$ cat src/rtl/risc_v_mike_pkg.sv
// Shared types and default memory map for the load/store bus controller.
// Regions: text, data, stack and MMIO with per-region base/mask pairs.
package risc_v_mike_pkg;

  typedef enum logic [1:0] {
    S_IDLE,
    S_ACCESS,
    S_ERR,
    S_RESP
  } mem_bus_state_t;

  localparam int WAIT_W = 4;

  localparam logic [31:0] MEM_TEXT_BASE  = 32'h0040_0000;
  localparam logic [31:0] MEM_TEXT_MASK  = 32'hFFC0_0000;
  localparam logic [31:0] MEM_DATA_BASE  = 32'h1001_0000;
  localparam logic [31:0] MEM_DATA_MASK  = 32'hFFFF_0000;
  localparam logic [31:0] MEM_STACK_BASE = 32'h7FFF_0000;
  localparam logic [31:0] MEM_STACK_MASK = 32'hFFFF_0000;
  localparam logic [31:0] MEM_MMIO_BASE  = 32'hFFFF_0000;
  localparam logic [31:0] MEM_MMIO_MASK  = 32'hFFFF_0000;

endpackage

$ cat src/rtl/risc_v_mem_addr_decode.sv
// Combinational region decoder: priority one-hot hit vector and
// the region-local offset of the winning region.
module risc_v_mem_addr_decode #(
  parameter int N_REG  = 4,
  parameter int ADDR_W = 32,
  parameter logic [N_REG*ADDR_W-1:0] REG_BASE = '0,
  parameter logic [N_REG*ADDR_W-1:0] REG_MASK = '0
) (
  input  logic [ADDR_W-1:0] addr,
  output logic [N_REG-1:0]  hit_vec,
  output logic              hit,
  output logic [ADDR_W-1:0] offset
);

  logic [ADDR_W-1:0] base_i;
  logic [ADDR_W-1:0] mask_i;

  // Ascending scan; the first match blocks later ones (lowest wins).
  always_comb begin
    hit_vec = '0;
    hit     = 1'b0;
    offset  = '0;
    base_i  = '0;
    mask_i  = '0;
    for (int i = 0; i < N_REG; i++) begin
      base_i = REG_BASE[i*ADDR_W +: ADDR_W];
      mask_i = REG_MASK[i*ADDR_W +: ADDR_W];
      if (!hit && ((addr & mask_i) == (base_i & mask_i))) begin
        hit        = 1'b1;
        hit_vec[i] = 1'b1;
        offset     = addr & ~mask_i;
      end
    end
  end

endmodule

$ cat src/rtl/risc_v_mem_bus_ctrl.sv
// Single-outstanding memory-bus controller with region decode,
// per-region wait states and error response for holes/misalignment.
module risc_v_mem_bus_ctrl
  import risc_v_mike_pkg::*;
#(
  parameter int DATA_W = 32,
  parameter int ADDR_W = 32,
  parameter int N_REG  = 4,
  parameter logic [N_REG*ADDR_W-1:0] REG_BASE =
    {MEM_MMIO_BASE, MEM_STACK_BASE, MEM_DATA_BASE, MEM_TEXT_BASE},
  parameter logic [N_REG*ADDR_W-1:0] REG_MASK =
    {MEM_MMIO_MASK, MEM_STACK_MASK, MEM_DATA_MASK, MEM_TEXT_MASK},
  parameter logic [N_REG*WAIT_W-1:0] REG_WAIT =
    {4'd2, 4'd0, 4'd1, 4'd0}
) (
  input  logic                    clk,
  input  logic                    rst,
  input  logic                    req_valid,
  output logic                    req_ready,
  input  logic                    req_write,
  input  logic [ADDR_W-1:0]       req_addr,
  input  logic [DATA_W-1:0]       req_wdata,
  output logic                    rsp_valid,
  output logic [DATA_W-1:0]       rsp_rdata,
  output logic                    rsp_err,
  output logic [N_REG-1:0]        reg_sel,
  output logic                    reg_we,
  output logic                    reg_re,
  output logic [ADDR_W-1:0]       reg_addr,
  output logic [DATA_W-1:0]       reg_wdata,
  input  logic [N_REG*DATA_W-1:0] reg_rdata
);

  mem_bus_state_t state_q, state_d;

  logic              write_q;
  logic [N_REG-1:0]  sel_q;
  logic [ADDR_W-1:0] addr_q;
  logic [DATA_W-1:0] wdata_q;
  logic [WAIT_W-1:0] cnt_q;
  logic              err_q;
  logic [DATA_W-1:0] rdata_q;

  logic [N_REG-1:0]  hit_vec;
  logic              hit;
  logic [ADDR_W-1:0] offset;
  logic              ok;
  logic [WAIT_W-1:0] wait_sel;
  logic [DATA_W-1:0] rdata_sel;
  logic              accept;

  risc_v_mem_addr_decode #(
    .N_REG   (N_REG),
    .ADDR_W  (ADDR_W),
    .REG_BASE(REG_BASE),
    .REG_MASK(REG_MASK)
  ) u_decode (
    .addr   (req_addr),
    .hit_vec(hit_vec),
    .hit    (hit),
    .offset (offset)
  );

  assign ok     = hit && (req_addr[1:0] == 2'b00);
  assign accept = (state_q == S_IDLE) && req_valid;

  always_comb begin
    wait_sel  = '0;
    rdata_sel = '0;
    for (int i = 0; i < N_REG; i++) begin
      if (hit_vec[i])
        wait_sel = wait_sel | REG_WAIT[i*WAIT_W +: WAIT_W];
      if (sel_q[i])
        rdata_sel = rdata_sel | reg_rdata[i*DATA_W +: DATA_W];
    end
  end

  always_ff @(posedge clk) begin
    if (rst) state_q <= S_IDLE;
    else     state_q <= state_d;
  end

  // rdata_q is cleared on accept so writes and errors respond with 0.
  always_ff @(posedge clk) begin
    if (rst) begin
      write_q <= 1'b0;
      sel_q   <= '0;
      addr_q  <= '0;
      wdata_q <= '0;
      cnt_q   <= '0;
      err_q   <= 1'b0;
      rdata_q <= '0;
    end else if (accept) begin
      write_q <= req_write;
      sel_q   <= ok ? hit_vec : '0;
      addr_q  <= offset;
      wdata_q <= req_wdata;
      cnt_q   <= ok ? wait_sel : '0;
      err_q   <= !ok;
      rdata_q <= '0;
    end else if (state_q == S_ACCESS) begin
      if (cnt_q == '0) begin
        if (!write_q) rdata_q <= rdata_sel;
      end else begin
        cnt_q <= cnt_q - WAIT_W'(1);
      end
    end
  end

  always_comb begin
    state_d   = state_q;
    req_ready = 1'b0;
    rsp_valid = 1'b0;
    rsp_err   = 1'b0;
    rsp_rdata = '0;
    reg_sel   = '0;
    reg_we    = 1'b0;
    reg_re    = 1'b0;
    reg_addr  = '0;
    reg_wdata = '0;
    unique case (state_q)
      S_IDLE: begin
        req_ready = 1'b1;
        if (req_valid) state_d = ok ? S_ACCESS : S_ERR;
      end
      S_ACCESS: begin
        reg_sel   = sel_q;
        reg_we    = write_q;
        reg_re    = !write_q;
        reg_addr  = addr_q;
        reg_wdata = wdata_q;
        if (cnt_q == '0) state_d = S_RESP;
      end
      S_ERR: state_d = S_RESP;
      S_RESP: begin
        rsp_valid = 1'b1;
        rsp_err   = err_q;
        rsp_rdata = rdata_q;
        state_d   = S_IDLE;
      end
      default: state_d = S_IDLE;
    endcase
  end

endmodule

$ cat config.mk
export PLATFORM = asap7
export DESIGN_NAME = risc_v_mem_bus_ctrl
export DESIGN_NICKNAME = d
export VERILOG_FILES = /design/src/rtl/risc_v_mike_pkg.sv /design/src/rtl/risc_v_mem_addr_decode.sv /design/src/rtl/risc_v_mem_bus_ctrl.sv
export SDC_FILE = /design/constraint.sdc
export NUM_CORES = 1
export LEC_CHECK = 0
export CAP_MARGIN = 0
export CORE_UTILIZATION = 40
export CORNER = WC
export DETAILED_ROUTE_END_ITERATION = 16
export DONT_BUFFER_PORTS = 1
export PLACE_DENSITY = 0.67
export SYNTH_ARGS = -nofsm -noshare
export SYNTH_HDL_FRONTEND = slang
export SYNTH_SLANG_ARGS = --single-unit
$ cat constraint.sdc
# times in ps, capacitances in fF
create_clock -name clk -period 455 [get_ports clk]
set_input_delay 136.5 -clock clk [delete_from_list [all_inputs] [get_ports clk]]
set_output_delay 136.5 -clock clk [all_outputs]
set_load 1 [all_outputs]
==> results of run 1 <==
## through the flow
| step | TNS (ps) | hold slack [ps] | utilization | power (mW) | setup slack, ps |
|---|---|---|---|---|---|
| 6_report | -2467 | 23.9 | 0.428 | 0.395 | -31.2 |
| 5_1_grt | -4175 | 12.1 | 0.428 | 0.409 | -49.6 |
| 4_1_cts | -2413 | 15.8 | 0.419 | 0.396 | -30.5 |
| 3_5_place_dp | 0 | 96.0 | 0.385 | 0.276 | 17.3 |
| 3_3_place_gp | 0 | 92.6 | 0.385 | 0.275 | 17.7 |
| 2_1_floorplan | 0 | 89.9 | - | 0.283 | 4.49 |
## critical path: stages (launching register included)
cell and delay (ps):
DFFHQNx1 90, BUFx3 38, OR2x6 55, BUFx12f 41, NOR2x1 21
## layer usage
metal / up-vias / track usage / share of wire
M4: 128 / 0.0586 / 0.18
M2: 3115 / 0.184 / 0.32
M7: - / 0 / 0
M5: 2 / 0.0342 / 0.058
M3: 609 / 0.171 / 0.44
M6: 0 / 0 / 0
M1: 2193 / - / -
## placed cells by master, fill, tap and decap left out, types with 2 or more instances in the layout
| master | count |
|---|---|
| OR5x1 | 3 |
| AND2x2 | 3 |
| INVx2 | 2 |
| OA211x2 | 68 |
| AO22x1 | 32 |
| NAND2x1 | 75 |
| OAI21x1 | 18 |
| XNOR2x2 | 2 |
| AOI221x1 | 2 |
| AND4x1 | 3 |
| OR3x1 | 22 |
| BUFx3 | 12 |
| INVx3 | 3 |
| TIELOx1 | 10 |
| OA33x2 | 16 |
| OA21x2 | 4 |
| AND3x1 | 15 |
| NOR2x1 | 40 |
| NAND2x2 | 2 |
| CKINVDCx8 | 2 |
| AO32x1 | 6 |
| DFFHQNx1 | 97 |
| INVx1 | 33 |
| AO221x1 | 32 |
| BUFx2 | 13 |
| BUFx4 | 10 |
| NOR2x2 | 42 |
| AOI21x1 | 5 |
| CKINVDCx5p33 | 2 |
| OR4x1 | 6 |
| BUFx6f | 15 |
| BUFx12f | 8 |
## state kept, by name, indices dropped and copies added, names as in the netlist
register / flops
write_q: 1
sel_q: 4
state_q: 2
err_q: 1
cnt_q: 4
addr_q: 22
wdata_q: 32
rdata_q: 32
## repair_timing
action	4_1_cts	5_1_grt
pin swaps	1	1
setup buffers	10	6
hold endpoints to repair	0	0
cloned	6	1
endpoints found under the setup margin	95	95
gates resized for setup	68	26
## cells by family (layout without fill, tap and decap cells)
family                 after synthesis  after routing  share of synthesized area
other                                1             10                   0.000520
XOR/XNOR                             2              2                    0.00381
buffers and inverters              180            102                      0.147
AND/OR/NAND/NOR                    216            216                      0.229
AO/OA/AOI/OAI                      185            185                      0.280
flip-flops                          98             98                      0.340
## layout make-up
type	instances	area share
timing repair buffer	49	0.0721
multi-input combinational	403	0.518
clock buffer	9	0.0104
inverter	37	0.0193
clock inverter	7	0.0178
tap	106	0.0349
sequential	98	0.323
tie	10	0.00494
## worst max-delay path by stage
stage	slack (ps)	startpoint	cells past startpoint	to
floorplan	4	req_addr[23]	6	err_q$_SDFFE_PP0P_
global placement	18	req_addr[23]	5	state_q[1]$_SDFFE_PP0P_
detailed placement	17	req_addr[23]	5	state_q[1]$_SDFFE_PP0P_
CTS	-31	state_q[0]$_SDFFE_PP0P_	6	reg_wdata[8]
global route	-50	state_q[0]$_SDFFE_PP0P_	6	reg_wdata[8]
finish	-31	state_q[0]$_SDFFE_PP0P_	4	rsp_rdata[14]
## power by group
| group | internal [mW] | switching [mW] |
|---|---|---|
| Sequential | 0.212 | 0.00890 |
| Clock | 0.0381 | 0.0791 |
| Combinational | 0.0259 | 0.0301 |
| Total | 0.276 | 0.118 |
==> results_dict.tcl, run 1 <==
set metrics [dict create \
    status "finished with violations" \
    failed_checks "setup timing" \
    synth-main-ff-cell "DFFHQNx1" \
    drive_gt1_frac 0.341 \
    synth_common_cells "BUFx2, DFFHQNx1, NOR2x1" \
    worstMarginPinSlew_ps 165 \
    vdd_drop_max_uv 1620 \
    wl_per_cell_um 3.03 \
    crit-reg2reg-launch "state_q[0]$_SDFFE_PP0P_" \
    holdBufCountCts 0 \
    min_from "rst" \
    fillers 949 \
    slew_headroom 0.485 \
    cp.arrival_ps 350 \
    fin_worst_skew_ps 7.03 \
    hold_path_end "sel_q[0]$_SDFFE_PP0P_" \
    ys_ff_latch 98 \
    boundaryPins 301 \
    dr_wl_m3_um 959 \
    grt_usage 0.0908 \
    cts_sinks 98 \
    htreeDepth 3 \
    wirelength_mm 2.18 \
    gp_congestion 0.566 \
    m2_length_um 707 \
    cts_root_buf "BUFx4" \
    seq_area_sq_um 28.6 \
    final_area_sq_um 88.6 \
    setup_violations 94 \
    core_sq_um 207 \
    clk_latency_ps 98 \
    drc 0 \
    die-area_sq_um 272 \
    viasPerCell 8.41 \
    cts_tree "done" \
    clockBufferDepth 2 \
    hpwlAfterDp_mm 1.61 \
    drt_iter0_markers 243 \
    start_util 0.406 \
    required_ps 319 \
    synth_top_area_frac 0.340 \
    final_cells 719 \
    die_w_um 16.5 \
    endpoint_kind "output port" \
    antennaDiodeCount 0 \
    pwr_density_cell_nw_per_um2 4460 \
    grt_max_degree 41 \
    first_pass_iters 5 \
    ys_warn_count 1 \
    r2r_cells 7 \
    antenna_left 0 \
    ys_types 30 \
    layout.nets 804 \
    fmax_mhz 2060 \
    r2r-end "wdata_q[20]$_SDFFE_PP0P_" \
    dieHeight_um 16.5 \
    rows 53 \
    worstPathMaxFanout 9 \
    area_growth_pct 5.23 \
    async_reset_ff_frac 0 \
    hp-class "primary input to flip-flop" \
    grt_pass1_vias 5560 \
    power_leakage_nw 1080 \
    netlist_top_cells_area "DFFHQNx1, BUFx2, OA211x2" \
    overflow 0 \
    finalCritPeriodShare 1.07 \
    io_buffers 0 \
    startpoint_type "flip-flop" \
    rrSetupSlack_ps 11 \
    hold_violations 0 \
    seq_area_frac_synth 0.340 \
    syn_area_per_cell_sq_um 0.123 \
    yosys.area.top_type "DFFHQNx1" \
    cts_buffers 9 \
    synth_most_common_cell "BUFx2" \
    cap_viol_max_count 0 \
    dpl_cell_area_sq_um 79.6 \
    multi_input_area_sq_um 45.9 \
    critical_path_class "flip-flop to output port" \
    netlist_instances 682 \
    slew_violations 0 \
    clk_pin_slew_worst_paths_ps 49 \
    dp.cells 680 \
    worst_slack_ps -31.2 \
    syn_area_sq_um 84.2 \
    dr_wl_m4_um 384 \
    vias 6047 \
    whs_path_depth 1 \
    rsz0062_at_grt "yes" \
    grt_first_pass_wirelength_mm 3.09 \
    period_minus_slack_ps 486 \
]
Note: power is estimated with default switching activity, not from simulation.
==> run 2: changes to the inputs <==
Settings changed: ABC_AREA set to 1, ABC_CLOCK_PERIOD_IN_PS set to 455.
==> run 2 against run 1 <==
Against the previous run:
- the flow still finishes with violations (setup timing)
- die area shrank 1.3%
- clock-buffer cell count grew 1
- combinational power rose by 31%
- register-to-register slack gained 9.5 ps
- utilization up 1.2 points
- sequential power about the same
- flip-flop and latch count did not move
- area after synthesis fell by 1.5%
- first-iteration DRC count fell by 73%
- critical path depth unchanged
- critical endpoint is now rsp_rdata[1]
- largest power group unchanged
==> results_dict.tcl, run 2 <==
set metrics [dict create \
    status "finished with violations" \
    failed_checks "setup timing" \
    layout.nets 833 \
    critPathLaunch "state_q[0]$_SDFFE_PP0P_" \
    period_minus_slack_ps 484 \
    drive_gt1_frac 0.249 \
    mostFrequentLayoutCells "DFFHQNx1, INVx1, AND2x2" \
    grt_usage 0.0840 \
    ys_ff_latch 98 \
    ys_warn_count 1 \
    hp-class "primary input to flip-flop" \
    core_sq_um 206 \
    fmax_mhz 2060 \
    cts_tree "done" \
    synth_common_cells "DFFHQNx1, INVx1, NOR2x1" \
    netlist_instances 646 \
    critical_path_class "flip-flop to output port" \
    startpoint_type "flip-flop" \
    first_pass_iters 4 \
    hold_violations 0 \
    async_reset_ff_frac 0 \
    slew_headroom 0.318 \
    grt_max_degree 42 \
    setup_violations 94 \
    netlist_top_cells_area "DFFHQNx1, AO22x1, NOR2x1" \
    syn_area_sq_um 82.9 \
    worstMarginPinSlew_ps 218 \
    hpwlAfterDp_mm 1.53 \
    htreeDepth 3 \
    boundaryPins 301 \
    die-area_sq_um 269 \
    ys_types 28 \
    clk_latency_ps 99 \
    dp.cells 717 \
    required_ps 319 \
    overflow 0 \
    clockBufferDepth 2 \
    grt_first_pass_wirelength_mm 2.86 \
    drc 0 \
    cts_buffers 9 \
    syn_area_per_cell_sq_um 0.128 \
    pwr_density_cell_nw_per_um2 4610 \
    slew_violations 0 \
    clk_pin_slew_worst_paths_ps 50 \
    layout_commonest_cell "DFFHQNx1" \
    vias 5499 \
    antenna_left 0 \
    endpoint_kind "output port" \
    vdd_drop_max_uv 1670 \
    cp.arrival_ps 348 \
    fin_worst_skew_ps 9.55 \
    seq_area_frac_synth 0.345 \
    synth-main-ff-cell "DFFHQNx1" \
    io_buffers 0 \
    synth_most_common_cell "DFFHQNx1" \
    place_ws_ps 37.8 \
    worstPathMaxFanout 35 \
    start_util 0.403 \
    grt_pass1_vias 5554 \
    rsz0062_at_grt "yes" \
    holdBufCountCts 0 \
    final_cells 748 \
    gp_congestion 0.544 \
    die_w_um 16.4 \
    fillers 974 \
    cts_root_buf "BUFx4" \
    power_leakage_nw 1020 \
    yosys.area.top_type "DFFHQNx1" \
    area_growth_pct 9.11 \
    worst_slack_ps -29.5 \
    wirelength_mm 1.96 \
    finalCritPeriodShare 1.06 \
    rows 53 \
    cap_viol_max_count 0 \
    synth_top_area_frac 0.345 \
    reg_top3 "rdata_q: 32 flops, wdata_q: 32 flops, addr_q: 22 flops" \
    viasPerCell 7.35 \
    crit-reg2reg-launch "state_q[1]$_SDFFE_PP0P_" \
    antennaDiodeCount 0 \
    drt_iter0_markers 66 \
    dieHeight_um 16.4 \
    wl_per_cell_um 2.63 \
    min_from "rst" \
    cts_sinks 98 \
]
run 2: cell count changes in the layout (fill, tap and decap cells not counted), sizes merged, moves of 4 or more:
| cell | delta |
|---|---|
| AOI221 | +30 |
| OR4 | -5 |
| OA211 | -67 |
| NAND2 | -36 |
| BUF | -15 |
| OAI22 | +4 |
| AND2 | +70 |
| OA33 | -16 |
| AO22 | +33 |
| INV | +56 |
| AO221 | -32 |
| AOI211 | +33 |
| AND3 | -10 |
run 2: path summary, 6_finish.rpt:
path,to,slack [ps],depth (start not counted)
setup / recovery,rsp_rdata[1],-29,4
hold / removal,state_q[0]$_SDFFE_PP0P_,22,1
setup reg to reg,addr_q[3]$_SDFFE_PP0P_,21,8
hold reg to reg,addr_q[18]$_SDFFE_PP0P_,82,1
run 2: where the power goes:
| group | leakage, nW | switching, mW | total (mW) | internal, mW |
|---|---|---|---|---|
| Sequential | 254 | 0.00712 | 0.223 | 0.216 |
| Combinational | 738 | 0.0409 | 0.0745 | 0.0329 |
| Clock | 31.1 | 0.0757 | 0.119 | 0.0436 |
| Total | 1020 | 0.124 | 0.417 | 0.292 |
run 2: cells by family (layout without fill, tap and decap cells):
group                  count (synthesis)  after routing  synth area share
AND/OR/NAND/NOR                      221            221             0.238
XOR/XNOR                               1              1           0.00194
flip-flops                            98             98             0.345
other                                  1             10          0.000528
AO/OA/AOI/OAI                        171            171             0.309
buffers and inverters                154            141             0.105
run 2: area by class of cell:
cell class / count / area, sq um / share of cell area
clock buffer: 10 / 1.12 / 0.0124
clock inverter: 6 / 1.11 / 0.0123
inverter: 92 / 4.10 / 0.0453
multi-input combinational: 393 / 47.0 / 0.520
sequential: 98 / 28.6 / 0.316
tap: 106 / 3.09 / 0.0342
tie: 10 / 0.437 / 0.00484
timing repair buffer: 33 / 4.99 / 0.0551
run 2: per-stage QoR:
| stage | power (mW) | TNS, ps | cell area (sq um) | util | hold WS (ps) |
|---|---|---|---|---|---|
| final | 0.417 | -2196 | 90.4 | 0.440 | 22.4 |
| after global routing | 0.429 | -4037 | 90.4 | 0.440 | 14.1 |
| after CTS | 0.417 | -2231 | 89.5 | 0.436 | 19.4 |
| after detailed placement | 0.292 | 0 | 83.5 | 0.406 | 81.5 |
| after global placement | 0.291 | 0 | 83.5 | 0.406 | 80.0 |
| after floorplan | 0.288 | 0 | 83.3 | - | 78.0 |
run 2: layer usage:
layer | vias up | global-route usage | part of all wire | wire length [um]
M6 | 0 | 0 | 0 | 0
M3 | 426 | 0.168 | 0.46 | 897
M7 | - | 0 | 0 | 0
M1 | 2138 | - | - | -
M5 | 0 | 0.0368 | 0.078 | 154
M2 | 2778 | 0.161 | 0.32 | 632
M4 | 157 | 0.0459 | 0.14 | 280
run 2: worst max-delay path: stages, from the launching register on:
cell	delay, ps
DFFHQNx1	90
BUFx3	37
NOR2x1	20
BUFx10	47
AND2x2	44
run 2: timing repair:
item,4_1_cts,5_1_grt
resized for setup,48,12
pin swaps,1,0
gates cloned,4,3
setup buffers,7,1
setup endpoints to repair,93,125
==> run 3: changes to the inputs <==
Settings changed: SYNTH_HIERARCHICAL set to 1, SYNTH_MINIMUM_KEEP_SIZE set to 0.
==> run 3 against run 2 <==
Against the previous run:
- the flow still finishes with violations (setup timing)
- register-to-register slack improved by 14 ps
- combinational power rose by 18%
- clock skew is 0.29 ps higher
- critical endpoint is now reg_addr[26]
- largest power group unchanged
==> results_dict.tcl, run 3 <==
set metrics [dict create \
    status "finished with violations" \
    failed_checks "setup timing" \
    clk_latency_ps 102 \
    syn_area_per_cell_sq_um 0.128 \
    synth_top_area_frac 0.317 \
    required_ps 319 \
    ys_ff_latch 108 \
    fillers 1190 \
    cpLargestDelayFamily "flip-flops" \
    critical_path_buf_inv_count 2 \
    mostFrequentLayoutCells "AOI21x1, DFFHQNx1, OAI21x1" \
    fin_worst_skew_ps 9.84 \
    multi_input_area_sq_um 60.0 \
    core_sq_um 246 \
    synthAdderAreaFrac 0 \
    finalCritPeriodShare 1.10 \
    start_util 0.403 \
    rsz0062_at_grt "yes" \
    seq_area_frac_synth 0.317 \
    grt_first_pass_wirelength_mm 3.38 \
    critical_path_class "flip-flop to output port" \
    hpwlAfterDp_mm 1.73 \
    die-area_sq_um 315 \
    final_util 0.436 \
    synth_xor_area_frac 0.00162 \
    netlist_top_cells_area "DFFHQNx1, AOI21x1, OAI21x1" \
    clk_pin_slew_worst_paths_ps 55 \
    grt_pass1_vias 6304 \
    synth_most_common_cell "AOI21x1" \
    drc 0 \
    worst_slack_ps -47.5 \
    viasPerCell 7.34 \
    endpoint_kind "output port" \
    yosys.area.top_type "DFFHQNx1" \
    die_w_um 17.7 \
    period_minus_slack_ps 503 \
    cts_tree "done" \
    layout_commonest_cell "AOI21x1" \
    antennaDiodeCount 0 \
    pwr_density_cell_nw_per_um2 4380 \
    synth_compound_area_frac 0.362 \
    first_pass_iters 4 \
    setup_violations 105 \
    synth_comb_area_leader "compound AO/OA/AOI/OAI gates" \
    ys_warn_count 33 \
    antenna_left 0 \
    io_buffers 0 \
    critical_path.max_stage_delay_ps 122 \
    gp_congestion 0.557 \
    wl_per_cell_um 2.44 \
    startpoint_type "flip-flop" \
    dr_wl_m3_um 920 \
    slew_headroom 0.538 \
    syn_area_sq_um 99.2 \
    vdd_drop_max_uv 1710 \
    worstPathMaxFanout 18 \
    cts_buffers 9 \
    async_reset_ff_frac 0 \
    crit_chain "NAND2x2 > BUFx6f > BUFx12f > NOR2x1" \
    yosys.area_share.simple 0.221 \
    place_ws_ps 25.4 \
    wirelength_mm 2.19 \
    drt_iter0_markers 135 \
    cts_root_buf "BUFx4" \
    netlist_instances 775 \
    reg_top3 "addr_q: 32 flops, rdata_q: 32 flops, wdata_q: 32 flops" \
    slew_violations 0 \
    hold_violations 0 \
    htreeDepth 3 \
    cts_sinks 108 \
    vias 6575 \
    dpl_cell_area_sq_um 101 \
    holdBufCountCts 0 \
    hp-class "primary input to flip-flop" \
    layout.nets 971 \
    worstMarginPinSlew_ps 148 \
    synth-main-ff-cell "DFFHQNx1" \
    clockBufferDepth 2 \
    fmax_mhz 1990 \
    boundaryPins 301 \
    crit_slowest_cell "DFFHQNx1" \
    synth_common_cells "AOI21x1, DFFHQNx1, OAI21x1" \
    ys_types 29 \
    grt_usage 0.0829 \
    cap_viol_max_count 0 \
    drive_gt1_frac 0.203 \
    seq_area_sq_um 31.5 \
    rows 58 \
    area_growth_pct 8.21 \
    power_leakage_nw 1290 \
    grt_max_degree 34 \
    dieHeight_um 17.7 \
    overflow 0 \
    dr_wl_m4_um 263 \
    cp.arrival_ps 366 \
    setup-tns-final_ps -4347 \
    m2_length_um 842 \
    final_area_sq_um 107 \
]
==> run 3: where the power goes <==
part           total, mW  switching [mW]  internal, mW
registers          0.255          0.0139         0.240
clock network      0.128          0.0878        0.0399
logic             0.0878          0.0574        0.0294
total              0.470           0.159         0.310
==> run 3: cells by family after synthesis <==
logic type | after synthesis
DFF | 108
xor gates and xnor gates | 1
and+or+nand+nor | 233
buffers and inverters | 141
AOI/OAI and AO/OA | 291
other | 1
==> run 3: worst register-to-register path, stage by stage (launching register included) <==
cell	delay, ps
DFFHQNx1	122
BUFx2	52
NAND2x2	31
NOR2x2	32
BUFx6f	36
INVx8	23
BUFx6f	52
OAI21x1	26
AOI21x1	20
==> run 3: final timing paths <==
kind	startpoint	endpoint	slack (ps)	cells after the start
worst max-delay path	state_q[1]$_SDFFE_PP0P_	reg_addr[26]	-48	4
worst min-delay path	rst	sel_q[3]$_SDFFE_PP0P_	14	1
worst max register to register	state_q[1]$_SDFFE_PP0P_	wdata_q[10]$_SDFFE_PP0P_	35	8
worst min register to register	wdata_q[21]$_SDFFE_PP0P_	wdata_q[21]$_SDFFE_PP0P_	80	1
==> run 3: metrics by stage <==
stage               hold slack [ps]  total power, mW  std cells
floorplan                      78.8            0.339        784
global placement               80.5            0.344        870
detailed placement             81.3            0.344        870
CTS                            9.91            0.471        892
global route                   6.03            0.487        896
finish                         14.4            0.470        896
==> run 3: final cells by class <==
| class | instances | share of cell area |
|---|---|---|
| timing repair buffer | 48 | 0.0561 |
| tap | 116 | 0.0315 |
| clock buffer | 9 | 0.00856 |
| inverter | 72 | 0.0337 |
| sequential | 108 | 0.293 |
| multi-input combinational | 525 | 0.559 |
| tie | 10 | 0.00407 |
| timing repair inverter | 1 | 0.000815 |
| clock inverter | 7 | 0.0134 |
==> run 3: layer usage <==
| layer | part of all wire | global-route usage | up-vias |
|---|---|---|---|
| M1 | - | - | 2547 |
| M7 | 0 | 0 | - |
| M6 | 0 | 0 | 0 |
| M5 | 0.074 | 0.0407 | 4 |
| M3 | 0.42 | 0.141 | 440 |
| M2 | 0.38 | 0.188 | 3398 |
| M4 | 0.12 | 0.0428 | 186 |
==> run 3: repair_timing <==
item                                    4_1_cts  5_1_grt
gates cloned                                  3        1
endpoints found under the setup margin      105      158
pin swaps                                     2        1
setup buffers                                 3        4
hold endpoints to repair                      0        0
resized for setup                            34       28
